$ cat config.mk
export PLATFORM = asap7
export DESIGN_NAME = ved_seq_32x32
export DESIGN_NICKNAME = d
export VERILOG_FILES = /design/src/rtl/ved_seq_32x32.sv
export SDC_FILE = /design/constraint.sdc
export NUM_CORES = 1
export LEC_CHECK = 0
export BUFFER_PORTS_ARGS = -buffer_cell BUFx2_ASAP7_75t_R
export CORE_UTILIZATION = 35
export CORNER = BC
export CTS_CLUSTER_DIAMETER = 30
export CTS_CLUSTER_SIZE = 14
export DETAILED_ROUTE_END_ITERATION = 16
export RECOVER_POWER = 100
export SETUP_SLACK_MARGIN = 20.0
export SYNTH_ARGS = -nofsm -noshare
export SYNTH_HDL_FRONTEND = slang
export SYNTH_SLANG_ARGS = --single-unit
$ cat constraint.sdc
# times in ps, capacitances in fF
create_clock -name clk -period 3810 [get_ports clk]
set_input_delay 190.5 -clock clk [delete_from_list [all_inputs] [get_ports clk]]
set_output_delay 190.5 -clock clk [all_outputs]
set_load 2 [all_outputs]
$ cat src/rtl/ved_seq_32x32.sv
// ved_seq_32x32: sequential 32x32 unsigned multiplier built on one ved_16x16.
// Four partial-product passes (aL*bL, aH*bL, aL*bH, aH*bH) are accumulated
// into a 64-bit product. Operands and result use valid/ready handshakes.
// Ports:
//   clk, rst_n              clock, synchronous active-low reset
//   in_valid/in_ready       operand handshake (in_ready only in IDLE)
//   a, b                    32-bit unsigned operands, sampled on accept
//   out_valid/out_ready     result handshake
//   product                 64-bit result, held stable through DONE
//   busy                    high in CALC and DONE
//   pass                    current pass index (debug), 0 outside CALC
// Parameter REG_MUL: 1 registers the 16x16 product before accumulation.

// 2x2 Vedic multiplier cell.
module ved_2x2 (
  input  logic [1:0] a,
  input  logic [1:0] b,
  output logic [3:0] p
);
  logic cross_lo;
  logic cross_hi;
  logic carry;
  logic top;

  assign cross_lo = a[1] & b[0];
  assign cross_hi = a[0] & b[1];
  assign carry    = cross_lo & cross_hi;
  assign top      = a[1] & b[1];
  assign p[0]     = a[0] & b[0];
  assign p[1]     = cross_lo ^ cross_hi;
  assign p[2]     = top ^ carry;
  assign p[3]     = top & carry;
endmodule

// 4x4 from four 2x2 cells.
module ved_4x4 (
  input  logic [3:0] a,
  input  logic [3:0] b,
  output logic [7:0] p
);
  logic [3:0] q0, q1, q2, q3;

  ved_2x2 u_q0 (.a(a[1:0]), .b(b[1:0]), .p(q0));
  ved_2x2 u_q1 (.a(a[3:2]), .b(b[1:0]), .p(q1));
  ved_2x2 u_q2 (.a(a[1:0]), .b(b[3:2]), .p(q2));
  ved_2x2 u_q3 (.a(a[3:2]), .b(b[3:2]), .p(q3));

  assign p = {4'b0, q0} + ({4'b0, q1} << 2) + ({4'b0, q2} << 2) + {q3, 4'b0};
endmodule

// 8x8 from four 4x4 blocks.
module ved_8x8 (
  input  logic [7:0]  a,
  input  logic [7:0]  b,
  output logic [15:0] p
);
  logic [7:0] q0, q1, q2, q3;

  ved_4x4 u_q0 (.a(a[3:0]), .b(b[3:0]), .p(q0));
  ved_4x4 u_q1 (.a(a[7:4]), .b(b[3:0]), .p(q1));
  ved_4x4 u_q2 (.a(a[3:0]), .b(b[7:4]), .p(q2));
  ved_4x4 u_q3 (.a(a[7:4]), .b(b[7:4]), .p(q3));

  assign p = {8'b0, q0} + ({8'b0, q1} << 4) + ({8'b0, q2} << 4) + {q3, 8'b0};
endmodule

// 16x16 from four 8x8 blocks.
module ved_16x16 (
  input  logic [15:0] a,
  input  logic [15:0] b,
  output logic [31:0] p
);
  logic [15:0] q0, q1, q2, q3;

  ved_8x8 u_q0 (.a(a[7:0]),  .b(b[7:0]),  .p(q0));
  ved_8x8 u_q1 (.a(a[15:8]), .b(b[7:0]),  .p(q1));
  ved_8x8 u_q2 (.a(a[7:0]),  .b(b[15:8]), .p(q2));
  ved_8x8 u_q3 (.a(a[15:8]), .b(b[15:8]), .p(q3));

  assign p = {16'b0, q0} + ({16'b0, q1} << 8) + ({16'b0, q2} << 8) + {q3, 16'b0};
endmodule

module ved_seq_32x32 #(
  parameter bit REG_MUL = 1'b0
) (
  input  logic        clk,
  input  logic        rst_n,
  input  logic        in_valid,
  output logic        in_ready,
  input  logic [31:0] a,
  input  logic [31:0] b,
  output logic        out_valid,
  input  logic        out_ready,
  output logic [63:0] product,
  output logic        busy,
  output logic [1:0]  pass
);
  localparam int unsigned OP_W   = 32;
  localparam int unsigned HALF_W = 16;
  localparam int unsigned ACC_W  = 64;
  localparam int unsigned STEP_W = 3;

  typedef enum logic [1:0] {IDLE, CALC, DONE} state_t;

  state_t              state;
  logic [OP_W-1:0]     a_q;
  logic [OP_W-1:0]     b_q;
  logic [ACC_W-1:0]    acc;
  logic [STEP_W-1:0]   step;
  logic [1:0]          pass_d;
  logic [OP_W-1:0]     pp_q;

  logic [HALF_W-1:0]   mul_a;
  logic [HALF_W-1:0]   mul_b;
  logic [OP_W-1:0]     pp;
  logic [OP_W-1:0]     acc_pp;
  logic [1:0]          acc_pass;
  logic [ACC_W-1:0]    acc_term;
  logic [ACC_W-1:0]    acc_sum;
  logic                acc_en;
  logic                last;

  // pass bit 0 picks the high half of a, bit 1 the high half of b.
  assign mul_a = pass[0] ? a_q[31:16] : a_q[15:0];
  assign mul_b = pass[1] ? b_q[31:16] : b_q[15:0];

  ved_16x16 u_mul (.a(mul_a), .b(mul_b), .p(pp));

  // Shifted partial product and next accumulator value. With REG_MUL the
  // product and its pass index are one cycle behind, so step 0 has nothing
  // to accumulate and one extra drain step finishes the last pass.
  always_comb begin
    acc_pp   = REG_MUL ? pp_q : pp;
    acc_pass = REG_MUL ? pass_d : pass;
    acc_term = '0;
    case (acc_pass)
      2'd0:    acc_term = {32'b0, acc_pp};
      2'd1,
      2'd2:    acc_term = {16'b0, acc_pp, 16'b0};
      default: acc_term = {acc_pp, 32'b0};
    endcase
    acc_sum = acc + acc_term;
    acc_en  = REG_MUL ? (step != 3'd0) : 1'b1;
    last    = (step == (REG_MUL ? 3'd4 : 3'd3));
  end

  // Control FSM with registered outputs.
  always_ff @(posedge clk) begin
    if (!rst_n) begin
      state     <= IDLE;
      a_q       <= '0;
      b_q       <= '0;
      acc       <= '0;
      step      <= '0;
      pass_d    <= '0;
      pp_q      <= '0;
      in_ready  <= 1'b0;
      out_valid <= 1'b0;
      product   <= '0;
      busy      <= 1'b0;
      pass      <= '0;
    end else begin
      pass_d <= pass;
      pp_q   <= pp;
      case (state)
        IDLE: begin
          in_ready <= 1'b1;
          if (in_valid && in_ready) begin
            state    <= CALC;
            a_q      <= a;
            b_q      <= b;
            acc      <= '0;
            step     <= '0;
            pass     <= '0;
            in_ready <= 1'b0;
            busy     <= 1'b1;
          end
        end
        CALC: begin
          if (acc_en) begin
            acc <= acc_sum;
          end
          step <= step + 3'd1;
          // pass saturates at 3 so it holds through the drain cycle
          pass <= (step >= 3'd2) ? 2'd3 : 2'(step + 3'd1);
          if (last) begin
            state     <= DONE;
            out_valid <= 1'b1;
            product   <= acc_sum;
            pass      <= '0;
          end
        end
        DONE: begin
          if (out_ready) begin
            state     <= IDLE;
            out_valid <= 1'b0;
            busy      <= 1'b0;
            in_ready  <= 1'b1;
          end
        end
        default: state <= IDLE;
      endcase
    end
  end
endmodule

## Word-level counts from Yosys, hierarchy flattened

Index checks and enable logic that the tools add are counted.

| word-level totals | value |
|---|---|
| flip-flop bits (word level) | 202 |
| input bits | 68 |
| output and inout port bits | 69 |
| logic and storage cells | 633 |

| cells by class | value |
|---|---|
| add/subtract/negate cells | 65 |
| $lt $le $gt $ge | 1 |
| equal/unequal tests | 8 |
| mux-type cells | 23 |
| bitwise operators | 512 |
| reduce and logical (&&, ||, !) cells | 14 |

Operators with widths:

| operator | count |
|---|---|
| 1-bit AND | 384 |
| 64-bit one-hot mux with 2 select lines | 2 |
| 8-bit by 6-bit adder with 8-bit output | 16 |
| 8-bit adder | 16 |
| 1-bit XOR | 128 |
| 4-bit by 6-bit adder with 7-bit output | 16 |
| 16-bit adder | 4 |
| 64-bit adder | 1 |
| 64-bit two-way mux | 1 |
| 13-bit by 12-bit adder with 14-bit output | 4 |
| 8-bit by 12-bit adder with 13-bit output | 4 |
| 32-bit by 24-bit adder with 32-bit output | 1 |
| 32-bit adder | 1 |
| 16-bit two-way mux | 2 |
| 16-bit by 24-bit adder with 25-bit output | 1 |
| 2-bit two-way mux | 6 |
| 3-bit AND reduction | 3 |
| 2-bit AND reduction | 4 |
| 2-bit inequality test (second input constant) | 3 |
| 1-bit one-hot mux with 2 select lines | 3 |
| 2-bit one-hot mux with 3 select lines | 1 |
| 3-bit one-hot mux with 2 select lines | 1 |
| 2-bit nonzero test | 3 |
| 1-bit two-way mux | 5 |
| other kinds (10) | 13 |

## Longest topological paths before layout

Gate-level depths: netlist of run 1.

| depth | value |
|---|---|
| depth after elaboration | 16 |
| mapped depth | 56 |
| gate-level depth less buffers | 51 |

## Modules after synthesis

A second synthesis of run 1 with hierarchy kept.

| second synthesis, totals | value |
|---|---|
| cell total of the unflattened synthesis | 3963 |
| area total of the unflattened synthesis | 467.522 um^2 |

By module, submodules not included:

| module | times used | cells an instance | area each (um^2) | sequential area each (um^2) |
|---|---|---|---|---|
| ved_seq_32x32 | 1 | 2063 | 249.464 | 58.903 |
| ved_8x8 | 4 | 143 | 16.330 | 0.000 |
| ved_4x4 at u_mul.u_q0.u_q0 ... | 14 | 37 | 4.447 | 0.000 |
| ved_2x2 | 64 | 7 | 0.758 | 0.000 |
| ved_16x16 | 1 | 290 | 33.155 | 0.000 |
| ved_4x4 at u_mul.u_q1.u_q1 ... | 2 | 36 | 4.403 | 0.000 |

## Worst setup path after synthesis of run 1

Ideal clock, no wire load.

| path | value |
|---|---|
| path type | reg2reg |
| from | reg pass[1] |
| to | reg acc[58] |
| setup time | 15.4 ps |
| arrival | 1329.4 ps |
| required time | 3794.6 ps |
| slack | 2465.2 ps |
| cell stages (with the launch flop) | 54 |
| path buffers | 5 |
| clock period less this slack | 1344.8 ps |
| cells stage by stage | DFFHQNx1 BUFx6f INVx3 BUFx6f BUFx2 AOI21x1 BUFx2 BUFx2 NAND2x1 XNOR2x2 FAx1 INVx1 NAND2x1 FAx1 AND3x1 FAx1 MAJx2 INVx1 [... 18 more ...] XNOR2x1 XNOR2x2 FAx1 INVx1 AOI22x1 MAJx2 MAJx2 MAJx2 MAJx2 OR5x1 OR3x1 OA211x2 AO21x1 OAI21x1 AO21x1 AO31x2 XOR2x1 AO32x1 |

| on the way | value |
|---|---|
| word-level cells in the longest chain between the ends | 16 |
| elaborated cells between the ends (all ways) | 583 |
| those cells by class | add/sub: 64; eq/ne: 2; mux: 3; bitwise: 512; reduce/logical: 2 |

Ends and longest elaborated chain:

| item | line | source |
|---|---|---|
| start, declared | 96 | `output logic [1:0] pass` |
| start signal, assigned | 185 | `pass <= (step >= 3'd2) ? 2'd3 : 2'(step + 3'd1);` |
| 16-bit two-way mux | 125 | `assign mul_b = pass[1] ? b_q[31:16] : b_q[15:0];` |
| 1-bit AND, on equally long branches | 25, 26 |  |
| 1-bit AND | 27 | `assign carry = cross_lo & cross_hi;` |
| 1-bit XOR / 1-bit AND (equally long branches) | 31, 32 |  |
| 4-bit by 6-bit adder with 7-bit output | 48 | `assign p = {4'b0, q0} + ({4'b0, q1} << 2) + ({4'b0, q2} << 2) + {q3, 4'b0};` |
| 8-bit by 6-bit adder with 8-bit output | 48 |  |
| 8-bit adder | 48 |  |
| 8-bit by 12-bit adder with 13-bit output | 64 | `assign p = {8'b0, q0} + ({8'b0, q1} << 4) + ({8'b0, q2} << 4) + {q3, 8'b0};` |
| 13-bit by 12-bit adder with 14-bit output | 64 |  |
| 16-bit adder | 64 |  |
| 16-bit by 24-bit adder with 25-bit output | 80 | `assign p = {16'b0, q0} + ({16'b0, q1} << 8) + ({16'b0, q2} << 8) + {q3, 16'b0};` |
| 32-bit by 24-bit adder with 32-bit output | 80 |  |
| 32-bit adder | 80 |  |
| 64-bit one-hot mux with 2 select lines * | 136 | `case (acc_pass)` |
| 64-bit adder * | 142 | `acc_sum = acc + acc_term;` |
| 64-bit one-hot mux with 2 select lines * | 165 | `case (state)` |
| end signal, assigned | 181 | `acc <= acc_sum;` |
| end, declared | 108 | `logic [ACC_W-1:0] acc;` |

Mark *: on every way between the ends. The rest lies on a longest branch, timed or not.
A chain may end at the register's enable or synchronous reset.

## Worst setup path in the final report of run 1

| path | value |
|---|---|
| from | reg pass[1] |
| to | reg acc[56] |

The elaborated chain is that of the path after synthesis.

==> results of run 1 <==
## worst max-delay path by stage
stage	to	cells after the start
after floorplan	acc[58]	53
final	acc[56]	47
after CTS	acc[56]	47
after global routing	acc[56]	45
after global placement	acc[56]	47
after detailed placement	acc[56]	47
## critical path, delay by kind of cell, from the launching register on
family                     cells  cell delay (ps)
and+or+nand+nor               13              329
xor gates and xnor gates       6              177
buffers and inverters          6              202
DFF                            1              103
AOI/OAI and AO/OA             11              374
adders and majority gates     11              433
## power groups by stage
stage          clock network, mW  logic (mW)  registers, mW
4_1_cts                   0.0749       0.170         0.0888
2_1_floorplan                  0       0.149         0.0904
6_report                  0.0740       0.172         0.0887
3_3_place_gp                   0       0.166         0.0910
3_5_place_dp                   0       0.170         0.0910
5_1_grt                   0.0776       0.179         0.0888
## per-stage QoR
step                      power [mW]  hold slack [ps]
after floorplan                0.240             37.7
after global placement         0.257             40.1
after detailed placement       0.261             39.3
after CTS                      0.334             39.9
after global routing           0.345             41.4
final                          0.335             40.3
## cell type report
| class | instances | area share |
|---|---|---|
| multi-input cells | 2317 | 0.730 |
| flip-flops and latches | 202 | 0.157 |
| repair buffers | 162 | 0.0405 |
| inverters | 288 | 0.0335 |
| well taps | 296 | 0.0230 |
| clock buffers | 19 | 0.0151 |
| clock inverters | 1 | 0.000854 |
## sequential cells by signal, indices dropped and copies added (netlist names)
name,cells
a_q,32
acc,64
b_q,32
busy,1
in_ready,1
out_valid,1
pass,2
product,64
state,2
step,3
## placed cells by master, fill, tap and decap left out, drive strengths merged, types with 69 or more instances in the layout
master / netlist / final
AND2: 307 / 307
INV: 288 / 288
NAND2: 268 / 268
XNOR2: 264 / 264
DFFHQN: 202 / 202
BUF: 179 / 181
OA211: 150 / 150
FA: 146 / 146
AO21: 140 / 140
AND3: 138 / 138
OR3: 107 / 107
OA21: 100 / 100
MAJ: 90 / 90
OR2: 81 / 81
AOI21: 69 / 69
## logic make-up after synthesis
kind of cell | Yosys count | share of synthesized area
simple gates | 1053 | 0.264
buf+inv | 467 | 0.0739
fa+ha+maj | 236 | 0.116
xor+xnor | 320 | 0.143
flops | 202 | 0.164
compound gates | 708 | 0.239
## per-layer routing
metal,track usage,vias up,part of all wire
M4,0.0151,121,0.078
M3,0.185,1274,0.51
M5,0.00656,2,0.013
M7,0,-,0
M6,0,0,0.00023
M1,-,9833,-
M2,0.212,15200,0.40
==> key figures, run 1 <==
Floorplan
  • Effective utilization at floorplan: 0.353
  • Vertical die dimension: 34.1 µm
  • Die area: 1160 µm²
  • Number of top-level design ports: 137
  • Row cnt: 118
  • Placeable core area: 1020 µm²
  • DIE WIDTH: 34.1 µm

Cells and area
  • Total inserted antenna cells: 0
  • Area growth, synth to finish: 4.38%
  • Final design utilization: 0.368
  • Final net count: 3203
  • Post-route insts no fill: 3285
  • Footprint of the flip-flops and latches: 58.9 µm²
  • Area taken by multi-input logic gates: 274 µm²
  • Finished Cell Area: 376 µm²
  • Filler cell count: 5045
  • Ratio of cells with drive above 1 in the final layout: 0.431

Clock tree
  • CTS Sinks: 202
  • Hold buffer count at CTS: 0
  • Library cell used as clock root buffer: BUFx8_ASAP7_75t_R
  • Post-CTS Resized: 0
  • Setup repair bufs after CTS: 0
  • Clock-pin slew reported for the worst setup and hold paths after clock tree synthesis: 12 ps
  • Clock tree from TritonCTS: built
  • Maximum level of the CTS H-tree: 1
  • Largest buffer count on any clock path: 3
  • Clock buffer count from CTS: 18
  • Clock insertion delay at the later pin of the skew report: 68 ps

Hold path
  • Cell depth of the worst min-delay path: 1
  • Min-delay src: acc[62]
  • Destination of the worst hold path: acc[62]
  • Worst min-delay path class: flop to flop

Synthesis
  • Average footprint of a synthesized cell: 0.121 µm²
  • Most frequent cell after synthesis: AND2x2_ASAP7_75t_R
  • Post-Synthesis Cell Area: 360 µm²
  • Total of warnings raised by yosys: 1
  • Number of nets in the synthesized netlist: 3200
  • Fraction of synthesized cell area taken by the top area cell type: 0.164
  • Library cell with the largest summed area after synthesis: DFFHQNx1_ASAP7_75t_R
  • Synthesized instance count: 2986
  • Synth top cells by count: 305 x AND2x2_ASAP7_75t_R, 286 x INVx1_ASAP7_75t_R, 268 x NAND2x1_ASAP7_75t_R, 257 x XNOR2x2_ASAP7_75t_R, 202 x DFFHQNx1_ASAP7_75t_R
  • Primary FF master, synth: DFFHQNx1_ASAP7_75t_R
  • Fraction of synthesis flops using an asynchronous set or reset pin: 0
  • Synthesized flop and latch total: 202
  • Portion of the post-synthesis area used by sequential elements: 0.164
  • Count of distinct cell types in the synthesized netlist: 55
  • Ranking of synthesized cells by area: DFFHQNx1_ASAP7_75t_R 16%, XNOR2x2_ASAP7_75t_R 11%, FAx1_ASAP7_75t_R 8.3%, AND2x2_ASAP7_75t_R 7.4%, NAND2x1_ASAP7_75t_R 6.5%

Critical path
  • Startpoint of the most critical register-to-register path: pass[1]
  • Master of the slowest instance on the critical path: INVx1_ASAP7_75t_R
  • Worst reg-to-reg path cell count: 47
  • Critical path start-end classification: flop to flop
  • Most frequent cell on the critical path: FAx1_ASAP7_75t_R
  • Data required time at the worst endpoint: 3873 ps
  • Type of element launching the critical path: flop
  • Maximum fanout count along the critical path: 28
  • CP Capture Type: flop
  • Signal arrival time at the worst endpoint: 1735 ps
  • Largest stage delay, worst path: 114 ps
  • Endpoint of the most critical register-to-register path: acc[56]
  • Origin of the worst setup path: pass[1]
  • Setup slack of the most critical reg-to-reg path: 2138 ps

Power and ir drop
  • Power Dens Cells: 892 nW/µm²
  • Logic gate share of total power: 0.514
  • Clock group share of total power: 0.221
  • Pint: 202 µW
  • Sequential group share of total power: 0.265
  • Switch Pwr: 132 µW
  • Static leakage: 279 nW
  • Switching fraction of total power: 0.395
  • VDD IR max: 0.573 mV

Placed design
  • DP Cell Count: 3259
  • Worst-case setup slack after placement: 2230 ps
  • Routability congestion estimate from global placement: 0.605
  • Instance area at placement: 368 µm²
  • # port buffers: 136
  • HPWL after DPL: 6780 µm

Status
  • Violated checks: capacitance limit, slew limit
  • Result of the run: finished with violations

Drt
  • Post-route ant nets: 0
  • Routed wire length per instance: 2.63 µm
  • Remaining design rule violation count: 0
  • Amount of wire on M4 after detailed routing: 670 µm
  • Total wirelength of the detailed-routed design: 8640 µm
  • Detailed-route vias per instance: 8.05
  • DRT M2 WL: 3440 µm
  • Drt first pass iters: 5
  • Vias after detailed routing: 26400
  • First-iteration detailed-routing DRC count: 506
  • M3 routed wirelength: 4410 µm

STA
  • Ratio of final minimum period to clock period: 0.439
  • Setup slack of the critical path after layout: 2138 ps
  • Total Negative Setup Slacks: 0 ps
  • Measured slew at the worst slew-check pin: 419 ps
  • Largest clock skew in the final design: 6.68 ps
  • RSZ-0062 raised after global routing: no
  • Count of endpoints failing setup in the final report: 0
  • Fin. max-slew vios: 112
  • Min Tclk post-route: 1672 ps
  • Maximum achievable frequency: 598 MHz
  • Count of endpoints failing hold in the final timing report: 0
  • Max-Slew Margin vs Limit: -0.311

Run
  • Count of max-cap constraint violations: 2

Global route
  • Maximum number of pins on one net before global-route repair: 86
  • Wire length of the first global-routing pass: 13000 µm
  • Number of global-route vias before repair: 23200
  • Overflow left after global routing: 0
  • Total global routing track utilization: 0.0869
(Power assumes the default switching activity.)
==> run 2, diff against run 1 <==
--- a/config.mk
+++ b/config.mk
@@ -5,6 +5,7 @@
 export SDC_FILE = /design/constraint.sdc
 export NUM_CORES = 1
 export LEC_CHECK = 0
+export ABC_AREA = 1
 export BUFFER_PORTS_ARGS = -buffer_cell BUFx2_ASAP7_75t_R
 export CORE_UTILIZATION = 35
 export CORNER = BC
==> constraint.sdc (replaced) <==
# times in ps, capacitances in fF
create_clock -name clk -period 1570 [get_ports clk]
set_input_delay 78.5 -clock clk [delete_from_list [all_inputs] [get_ports clk]]
set_output_delay 78.5 -clock clk [all_outputs]
set_load 2 [all_outputs]
==> run 2 against run 1 <==
Against the previous run:
- the flow still finishes with violations (capacitance limit, slew limit)
- register-to-register slack worse by 2000 ps
- non-clock buffer count is 13 lower
- worst setup slack worse by 2000 ps
- die area is 5.1% higher
- clock power is 140% higher
- final area is 5.1% higher
- count of clock-buffer cells in the layout is 1 lower
- routed wire length is 8.4% higher
- critical path type unchanged
- critical endpoint is now acc[54]
- largest cell class unchanged
- largest power group unchanged
- highest routed layer unchanged
==> key figures, run 2 <==
Drt
  • Total wirelength of the detailed-routed design: 9360 µm (was 8640 µm)
  • Vias after detailed routing: 27400 (was 26400)
  • Remaining design rule violation count: 0 (unchanged)
  • Post-route ant nets: 0 (unchanged)
  • Detailed-route vias per instance: 7.32 (was 8.05)
  • First-iteration detailed-routing DRC count: 476 (was 506)
  • Routed wire length per instance: 2.50 µm (was 2.63 µm)
  • Drt first pass iters: 6 (was 5)

Clock tree
  • CTS Sinks: 202 (unchanged)
  • Post-CTS Resized: 0 (unchanged)
  • Clock insertion delay at the later pin of the skew report: 75 ps (was 68 ps)
  • Hold buffer count at CTS: 0 (unchanged)
  • Clock-pin slew reported for the worst setup and hold paths after clock tree synthesis: 13 ps (was 12 ps)
  • Largest buffer count on any clock path: 3 (unchanged)
  • Library cell used as clock root buffer: BUFx8_ASAP7_75t_R (unchanged)
  • Clock tree from TritonCTS: built (unchanged)
  • Clock buffer count from CTS: 18 (unchanged)
  • Maximum level of the CTS H-tree: 1 (unchanged)
  • Setup repair bufs after CTS: 0 (unchanged)

Synthesis
  • Synth top cells by count: 551 x INVx1_ASAP7_75t_R, 440 x NOR2x1_ASAP7_75t_R, 343 x NAND2x1_ASAP7_75t_R, 244 x XOR2x2_ASAP7_75t_R, 216 x AOI21x1_ASAP7_75t_R (was 305 x AND2x2_ASAP7_75t_R, 286 x INVx1_ASAP7_75t_R, 268 x NAND2x1_ASAP7_75t_R, 257 x XNOR2x2_ASAP7_75t_R, 202 x DFFHQNx1_ASAP7_75t_R)
  • Primary FF master, synth: DFFHQNx1_ASAP7_75t_R (unchanged)
  • Most frequent cell after synthesis: INVx1_ASAP7_75t_R (was AND2x2_ASAP7_75t_R)
  • Portion of the post-synthesis area used by sequential elements: 0.155 (was 0.164)
  • Total of warnings raised by yosys: 1 (unchanged)
  • Library cell with the largest summed area after synthesis: DFFHQNx1_ASAP7_75t_R (unchanged)
  • Fraction of synthesis flops using an asynchronous set or reset pin: 0 (unchanged)
  • Synthesized instance count: 3412 (was 2986)
  • Fraction of synthesized cell area taken by the top area cell type: 0.155 (was 0.164)
  • Number of nets in the synthesized netlist: 3626 (was 3200)
  • Average footprint of a synthesized cell: 0.111 µm² (was 0.121 µm²)
  • Count of distinct cell types in the synthesized netlist: 37 (was 55)
  • Synthesized flop and latch total: 202 (unchanged)
  • Ranking of synthesized cells by area: DFFHQNx1_ASAP7_75t_R 16%, XOR2x2_ASAP7_75t_R 10%, NOR2x1_ASAP7_75t_R 10%, NAND2x1_ASAP7_75t_R 7.9%, FAx1_ASAP7_75t_R 7.9% (was DFFHQNx1_ASAP7_75t_R 16%, XNOR2x2_ASAP7_75t_R 11%, FAx1_ASAP7_75t_R 8.3%, AND2x2_ASAP7_75t_R 7.4%, NAND2x1_ASAP7_75t_R 6.5%)
  • Post-Synthesis Cell Area: 380 µm² (was 360 µm²)

Cells and area
  • Area taken by multi-input logic gates: 285 µm² (was 274 µm²)
  • Top library cells by usage in the layout, fill and taps aside: 553 x INVx1_ASAP7_75t_R, 442 x NOR2x1_ASAP7_75t_R, 346 x NAND2x1_ASAP7_75t_R (was 305 x AND2x2_ASAP7_75t_R, 288 x INVx1_ASAP7_75t_R, 268 x NAND2x1_ASAP7_75t_R)
  • Total inserted antenna cells: 0 (unchanged)
  • Area growth, synth to finish: 4.02% (was 4.38%)
  • Largest registers: acc: 64 flops, product: 64 flops (unchanged)
  • Most frequent standard cell in the layout excluding fill and tap cells: INVx1_ASAP7_75t_R (was AND2x2_ASAP7_75t_R)
  • Filler cell count: 5492 (was 5045)
  • Ratio of cells with drive above 1 in the final layout: 0.290 (was 0.431)
  • Final net count: 3659 (was 3203)
  • Footprint of the flip-flops and latches: 58.9 µm² (unchanged)

Critical path
  • Data required time at the worst endpoint: 1624 ps (was 3873 ps)
  • Worst reg-to-reg path cell count: 48 (was 47)
  • Endpoint of the most critical register-to-register path: acc[54] (was acc[56])
  • CP Capture Type: flop (unchanged)
  • Count of buffering cells on the critical path with inverters included: 9 (was 6)
  • Maximum fanout count along the critical path: 29 (was 28)
  • Master of the slowest instance on the critical path: FAx1_ASAP7_75t_R (was INVx1_ASAP7_75t_R)
  • Signal arrival time at the worst endpoint: 1517 ps (was 1735 ps)
  • Critical path start-end classification: flop to flop (unchanged)
  • Most frequent cell on the critical path: FAx1_ASAP7_75t_R (unchanged)
  • Startpoint of the most critical register-to-register path: pass[1] (unchanged)
  • Largest stage delay, worst path: 127 ps (was 114 ps)
  • Crit path max-delay family: adder cells (unchanged)
  • Setup slack of the most critical reg-to-reg path: 107 ps (was 2138 ps)
  • Type of element launching the critical path: flop (unchanged)

Global route
  • Wire length of the first global-routing pass: 14000 µm (was 13000 µm)
  • Maximum number of pins on one net before global-route repair: 154 (was 86)
  • Total global routing track utilization: 0.0903 (was 0.0869)
  • Overflow left after global routing: 0 (unchanged)
  • Number of global-route vias before repair: 24600 (was 23200)

Status
  • Result of the run: finished with violations (unchanged)
  • Violated checks: capacitance limit, slew limit (unchanged)

STA
  • Fin. max-slew vios: 65 (was 112)
  • Max-Slew Margin vs Limit: -0.420 (was -0.311)
  • RSZ-0062 raised after global routing: no (unchanged)
  • Total Negative Setup Slacks: 0 ps (unchanged)
  • Measured slew at the worst slew-check pin: 454 ps (was 419 ps)
  • Count of endpoints failing hold in the final timing report: 0 (unchanged)
  • Maximum achievable frequency: 684 MHz (was 598 MHz)
  • Min Tclk post-route: 1463 ps (was 1672 ps)
  • Setup slack of the critical path after layout: 107 ps (was 2138 ps)
  • Count of endpoints failing setup in the final report: 0 (unchanged)
  • Largest clock skew in the final design: 10.4 ps (was 6.68 ps)
  • Ratio of final minimum period to clock period: 0.932 (was 0.439)

Power and ir drop
  • Power Dens Cells: 1710 nW/µm² (was 892 nW/µm²)
  • VDD IR max: 1.42 mV (was 0.573 mV)
  • Static leakage: 276 nW (was 279 nW)

Hold path
  • Min-delay src: a[24] (was acc[62])
  • Worst min-delay path class: input pin to flop (was flop to flop)
  • Cell depth of the worst min-delay path: 2 (was 1)
  • Destination of the worst hold path: a_q[24] (was acc[62])

Placed design
  • Routability congestion estimate from global placement: 0.598 (was 0.605)
  • # port buffers: 136 (unchanged)
  • HPWL after DPL: 7650 µm (was 6780 µm)
  • Worst-case setup slack after placement: 176 ps (was 2230 ps)

Floorplan
  • DIE WIDTH: 34.9 µm (was 34.1 µm)
  • Number of top-level design ports: 137 (unchanged)
  • Row cnt: 121 (was 118)
  • Effective utilization at floorplan: 0.353 (about the same)
  • Vertical die dimension: 34.9 µm (was 34.1 µm)
  • Placeable core area: 1070 µm² (was 1020 µm²)
  • Die area: 1220 µm² (was 1160 µm²)

Run
  • Count of max-cap constraint violations: 1 (was 2)
[run 2: worst register-to-register path, delay by kind of cell, from the launching register on]
kind	cells	stage delay, ps
xor+xnor	3	108
fa+ha+maj	9	433
compound gates	13	275
buf+inv	9	275
simple gates	14	322
flops	1	34
[run 2: power breakdown]
part / total, mW / switching, mW / internal [mW] / leakage, nW
logic: 0.283 / 0.175 / 0.108 / 238
registers: 0.212 / 0.00610 / 0.206 / 33.2
clock network: 0.179 / 0.0805 / 0.0980 / 5.65
[run 2: logic make-up after synthesis]
kind of cell               after synthesis  share of synthesized area
and+or+nand+nor                       1211                      0.298
AOI/OAI and AO/OA                      856                      0.251
buffers and inverters                  701                     0.0930
xor gates and xnor gates               284                      0.120
DFF                                    202                      0.155
adders and majority gates              158                     0.0827
[run 2: how the worst max path moves through the flow]
stage                       start      end  slack, ps  depth (start not counted)
after floorplan           pass[1]  acc[40]        317                         56
after global placement    pass[1]  acc[41]        188                         49
after detailed placement  pass[0]  acc[42]        176                         49
after CTS                 pass[0]  acc[46]        163                         50
after global routing      pass[1]  acc[56]         53                         49
final                     pass[1]  acc[54]        107                         48
[run 2: cell type report]
cell class,count,share of cell area
Timing Repair Buffer,149,0.0280
Clock buffer,18,0.0135
Tap cell,303,0.0224
Clock inverter,2,0.00177
Inverter,565,0.0631
Multi-Input combinational cell,2509,0.722
Sequential cell,202,0.149
[run 2: metrics by stage]
stage / instances / area, µm² / utilization / total power [mW] / hold slack (ps)
6_report: 3748 / 395 / 0.367 / 0.673 / 25.1
5_1_grt: 3748 / 395 / 0.367 / 0.694 / 20.5
4_1_cts: 3748 / 395 / 0.368 / 0.677 / 14.4
3_5_place_dp: 3728 / 389 / 0.362 / 0.500 / 45.3
3_3_place_gp: 3728 / 389 / 0.362 / 0.499 / 45.2
2_1_floorplan: 3412 / 380 / - / 0.465 / 44.1
[run 2: layer usage]
metal / wire [µm] / up-vias / GRT usage / part of all wire
M1: - / 10600 / - / -
M2: 3690 / 15400 / 0.213 / 0.39
M3: 4810 / 1264 / 0.195 / 0.51
M4: 690 / 129 / 0.0172 / 0.074
M5: 165 / 4 / 0.0104 / 0.018
M6: 5 / 0 / 0 / 0.00053
M7: 0 / - / 0 / 0
==> run 3, diff against run 2 <==
--- a/config.mk
+++ b/config.mk
@@ -16,4 +16,6 @@
 export SETUP_SLACK_MARGIN = 20.0
 export SYNTH_ARGS = -nofsm -noshare
 export SYNTH_HDL_FRONTEND = slang
+export SYNTH_HIERARCHICAL = 1
+export SYNTH_MINIMUM_KEEP_SIZE = 0
 export SYNTH_SLANG_ARGS = --single-unit
==> run 3 against run 2 <==
Against the previous run:
- the run still ends with capacitance limit, slew limit unresolved
- first-iteration DRC count rose by 5.5%
- clock skew is 2.0 ps lower
- critical path depth rose by 10
- final cell count increased by 30%
- highest routed layer unchanged
==> key figures, run 3 <==
STA
  • Maximum achievable frequency: 676 MHz (was 684 MHz)
  • Count of endpoints failing hold in the final timing report: 0 (unchanged)
  • RSZ-0062 raised after global routing: no (unchanged)
  • Total Negative Setup Slacks: 0 ps (unchanged)
  • Max-Slew Margin vs Limit: -0.565 (was -0.420)
  • Min Tclk post-route: 1479 ps (was 1463 ps)
  • Fin. max-slew vios: 135 (was 65)
  • Ratio of final minimum period to clock period: 0.942 (was 0.932)
  • Largest clock skew in the final design: 8.40 ps (was 10.4 ps)
  • Measured slew at the worst slew-check pin: 501 ps (was 454 ps)
  • Count of endpoints failing setup in the final report: 0 (unchanged)

Cells and area
  • Post-route insts no fill: 4861 (was 3748)
  • Ratio of cells with drive above 1 in the final layout: 0.298 (was 0.290)
  • Footprint of the flip-flops and latches: 58.9 µm² (unchanged)
  • Top library cells by usage in the layout, fill and taps aside: 713 x INVx1_ASAP7_75t_R, 540 x NAND2x1_ASAP7_75t_R, 473 x NOR2x1_ASAP7_75t_R (was 553 x INVx1_ASAP7_75t_R, 442 x NOR2x1_ASAP7_75t_R, 346 x NAND2x1_ASAP7_75t_R)
  • Most frequent standard cell in the layout excluding fill and tap cells: INVx1_ASAP7_75t_R (unchanged)
  • Total inserted antenna cells: 0 (unchanged)
  • Filler cell count: 7134 (was 5492)
  • Area growth, synth to finish: 4.71% (was 4.02%)
  • Area taken by multi-input logic gates: 395 µm² (was 285 µm²)
  • Largest registers: acc: 64 flops, product: 64 flops (unchanged)
  • Final design utilization: 0.369 (was 0.367)
  • Final net count: 4700 (was 3659)

Power and ir drop
  • Switching fraction of total power: 0.447 (was 0.389)
  • VDD IR max: 1.47 mV (was 1.42 mV)
  • Power Dens Cells: 1760 nW/µm² (was 1710 nW/µm²)
  • Pint: 510 µW (was 411 µW)
  • Logic gate share of total power: 0.568 (was 0.421)
  • Clock group share of total power: 0.200 (was 0.265)
  • Switch Pwr: 412 µW (was 262 µW)
  • Static leakage: 372 nW (was 276 nW)
  • Sequential group share of total power: 0.232 (was 0.314)

Floorplan
  • DIE WIDTH: 39.8 µm (was 34.9 µm)
  • Effective utilization at floorplan: 0.353 (about the same)
  • Vertical die dimension: 39.8 µm (was 34.9 µm)
  • Number of top-level design ports: 137 (unchanged)
  • Die area: 1580 µm² (was 1220 µm²)
  • Row cnt: 139 (was 121)
  • Placeable core area: 1410 µm² (was 1070 µm²)

Global route
  • Overflow left after global routing: 0 (unchanged)
  • Global-route track usage on M3: 0.194 (was 0.195)
  • Most crowded layer after global routing: M2 (unchanged)
  • Number of global-route vias before repair: 31800 (was 24600)
  • Wire length of the first global-routing pass: 17700 µm (was 14000 µm)
  • M2 GRT Util: 0.204 (was 0.213)
  • Maximum number of pins on one net before global-route repair: 129 (was 154)
  • M4 routing resource usage after global routing: 0.0177 (was 0.0172)
  • Total global routing track utilization: 0.0886 (was 0.0903)

Hold path
  • Worst min-delay path class: input pin to flop (unchanged)
  • Min-delay src: a[15] (was a[24])

Synthesis
  • Synthesized instance count: 4404 (was 3412)
  • Synthesized flop and latch total: 202 (unchanged)
  • Portion of the post-synthesis area used by sequential elements: 0.118 (was 0.155)
  • Average footprint of a synthesized cell: 0.113 µm² (was 0.111 µm²)
  • Fraction of synthesized cell area taken by the top area cell type: 0.118 (was 0.155)
  • Most frequent cell after synthesis: INVx1_ASAP7_75t_R (unchanged)
  • Library cell with the largest summed area after synthesis: DFFHQNx1_ASAP7_75t_R (unchanged)
  • Total of warnings raised by yosys: 117 (was 1)
  • Fraction of synthesis flops using an asynchronous set or reset pin: 0 (unchanged)
  • Number of nets in the synthesized netlist: 4593 (was 3626)
  • Primary FF master, synth: DFFHQNx1_ASAP7_75t_R (unchanged)
  • Synth top cells by count: 712 x INVx1_ASAP7_75t_R, 532 x NAND2x1_ASAP7_75t_R, 464 x NOR2x1_ASAP7_75t_R, 407 x AOI21x1_ASAP7_75t_R, 327 x OAI21x1_ASAP7_75t_R (was 551 x INVx1_ASAP7_75t_R, 440 x NOR2x1_ASAP7_75t_R, 343 x NAND2x1_ASAP7_75t_R, 244 x XOR2x2_ASAP7_75t_R, 216 x AOI21x1_ASAP7_75t_R)
  • Count of distinct cell types in the synthesized netlist: 43 (was 37)
  • Post-Synthesis Cell Area: 499 µm² (was 380 µm²)
  • Ranking of synthesized cells by area: DFFHQNx1_ASAP7_75t_R 12%, AOI21x1_ASAP7_75t_R 9.5%, NAND2x1_ASAP7_75t_R 9.3%, XOR2x2_ASAP7_75t_R 9.1%, NOR2x1_ASAP7_75t_R 8.1% (was DFFHQNx1_ASAP7_75t_R 16%, XOR2x2_ASAP7_75t_R 10%, NOR2x1_ASAP7_75t_R 10%, NAND2x1_ASAP7_75t_R 7.9%, FAx1_ASAP7_75t_R 7.9%)

Clock tree
  • Clock-pin slew reported for the worst setup and hold paths after clock tree synthesis: 13 ps (about the same)
  • Largest buffer count on any clock path: 3 (unchanged)
  • Setup repair bufs after CTS: 0 (unchanged)
  • Hold buffer count at CTS: 0 (unchanged)
  • Clock insertion delay at the later pin of the skew report: 72 ps (was 75 ps)
  • Post-CTS Resized: 0 (unchanged)
  • Clock tree from TritonCTS: built (unchanged)
  • Library cell used as clock root buffer: BUFx8_ASAP7_75t_R (unchanged)
  • Maximum level of the CTS H-tree: 1 (unchanged)
  • CTS Sinks: 202 (unchanged)
  • Clock buffer count from CTS: 18 (unchanged)

Placed design
  • HPWL after DPL: 9910 µm (was 7650 µm)
  • Routability congestion estimate from global placement: 0.609 (was 0.598)
  • DP Cell Count: 4838 (was 3728)
  • # port buffers: 136 (unchanged)

Drt
  • First-iteration detailed-routing DRC count: 502 (was 476)
  • Detailed-route vias per instance: 6.96 (was 7.32)
  • Vias after detailed routing: 33800 (was 27400)
  • Total wirelength of the detailed-routed design: 11600 µm (was 9360 µm)
  • Routed wire length per instance: 2.39 µm (was 2.50 µm)
  • Drt first pass iters: 5 (was 6)
  • Remaining design rule violation count: 0 (unchanged)
  • Post-route ant nets: 0 (unchanged)

Critical path
  • Startpoint of the most critical register-to-register path: pass[0] (was pass[1])
  • Data required time at the worst endpoint: 1621 ps (was 1624 ps)
  • Worst reg-to-reg path cell count: 58 (was 48)
  • Critical path start-end classification: flop to flop (unchanged)
  • Maximum fanout count along the critical path: 20 (was 29)
  • CP Capture Type: flop (unchanged)
  • Type of element launching the critical path: flop (unchanged)
  • Master of the slowest instance on the critical path: FAx1_ASAP7_75t_R (unchanged)
  • Endpoint of the most critical register-to-register path: acc[44] (was acc[54])
  • Largest stage delay, worst path: 107 ps (was 127 ps)
  • Worst Setup EP: acc[44] (was acc[54])
  • Origin of the worst setup path: pass[0] (was pass[1])
  • Signal arrival time at the worst endpoint: 1530 ps (was 1517 ps)
  • Setup slack of the most critical reg-to-reg path: 91 ps (was 107 ps)

Status
  • Violated checks: capacitance limit, slew limit (unchanged)
  • Result of the run: finished with violations (unchanged)

Run
  • Count of max-cap constraint violations: 2 (was 1)
[run 3: changes by cell type in the layout (fill, tap and decap cells not counted), sizes merged, moves of 41 or more]
| cell | change |
|---|---|
| XOR2 | +141 |
| NAND2 | +366 |
| NOR2 | +64 |
| INV | +239 |
| AND2 | +42 |
| AOI21 | +191 |
| AND3 | -41 |
| OA211 | -50 |
| OAI21 | +145 |
[run 3: worst min-delay path by stage]
stage / to / cells after the start
3_3_place_gp: product[60] / 2
2_1_floorplan: product[58] / 2
5_1_grt: a_q[24] / 2
4_1_cts: a_q[8] / 2
6_report: a_q[15] / 2
3_5_place_dp: product[32] / 2
[run 3: power by group through the flow]
stage	sequential [mW]	clock, mW	combinational, mW
after CTS	0.214	0.190	0.529
after floorplan	0.218	0	0.462
after global placement	0.220	0	0.522
final	0.214	0.185	0.524
after detailed placement	0.219	0	0.528
after global routing	0.214	0.196	0.545
[run 3: area by class of cell]
cell class	instances	share of cell area
Timing Repair Buffer	179	0.0304
Inverter	803	0.0703
Clock buffer	20	0.0106
Sequential cell	202	0.113
Multi-Input combinational cell	3307	0.756
Clock inverter	2	0.000921
Tap cell	348	0.0194
[run 3: worst max-delay path: cells and delay by family, from the launching register on]
family,cells,cell delay (ps)
xor gates and xnor gates,9,282
DFF,1,85
AOI/OAI and AO/OA,14,220
adders and majority gates,6,339
buffers and inverters,9,171
and+or+nand+nor,20,330
[run 3: kinds of logic (layout without fill, tap and decap cells)]
family | count (synthesis) | after routing | share of synthesized area
fa+ha+maj | 141 | 141 | 0.0548
buf+inv | 895 | 1004 | 0.0885
xor+xnor | 462 | 462 | 0.152
flops | 202 | 202 | 0.118
simple gates | 1668 | 1668 | 0.353
compound gates | 1036 | 1036 | 0.234
[run 3: metrics by stage]
stage	worst slack, ps	hold slack, ps	power, mW	instance area (µm²)
finish	91.2	26.0	0.922	522
global route	34.3	19.1	0.954	522
CTS	134	19.3	0.932	523
detailed placement	138	45.2	0.747	517
global placement	151	45.3	0.741	515
floorplan	227	44.1	0.680	499
[run 3: routing by layer]
metal	share of wire	wire, µm
M7	0	0
M6	0.000086	1
M5	0.019	224
M4	0.069	808
M3	0.52	6060
M2	0.39	4540
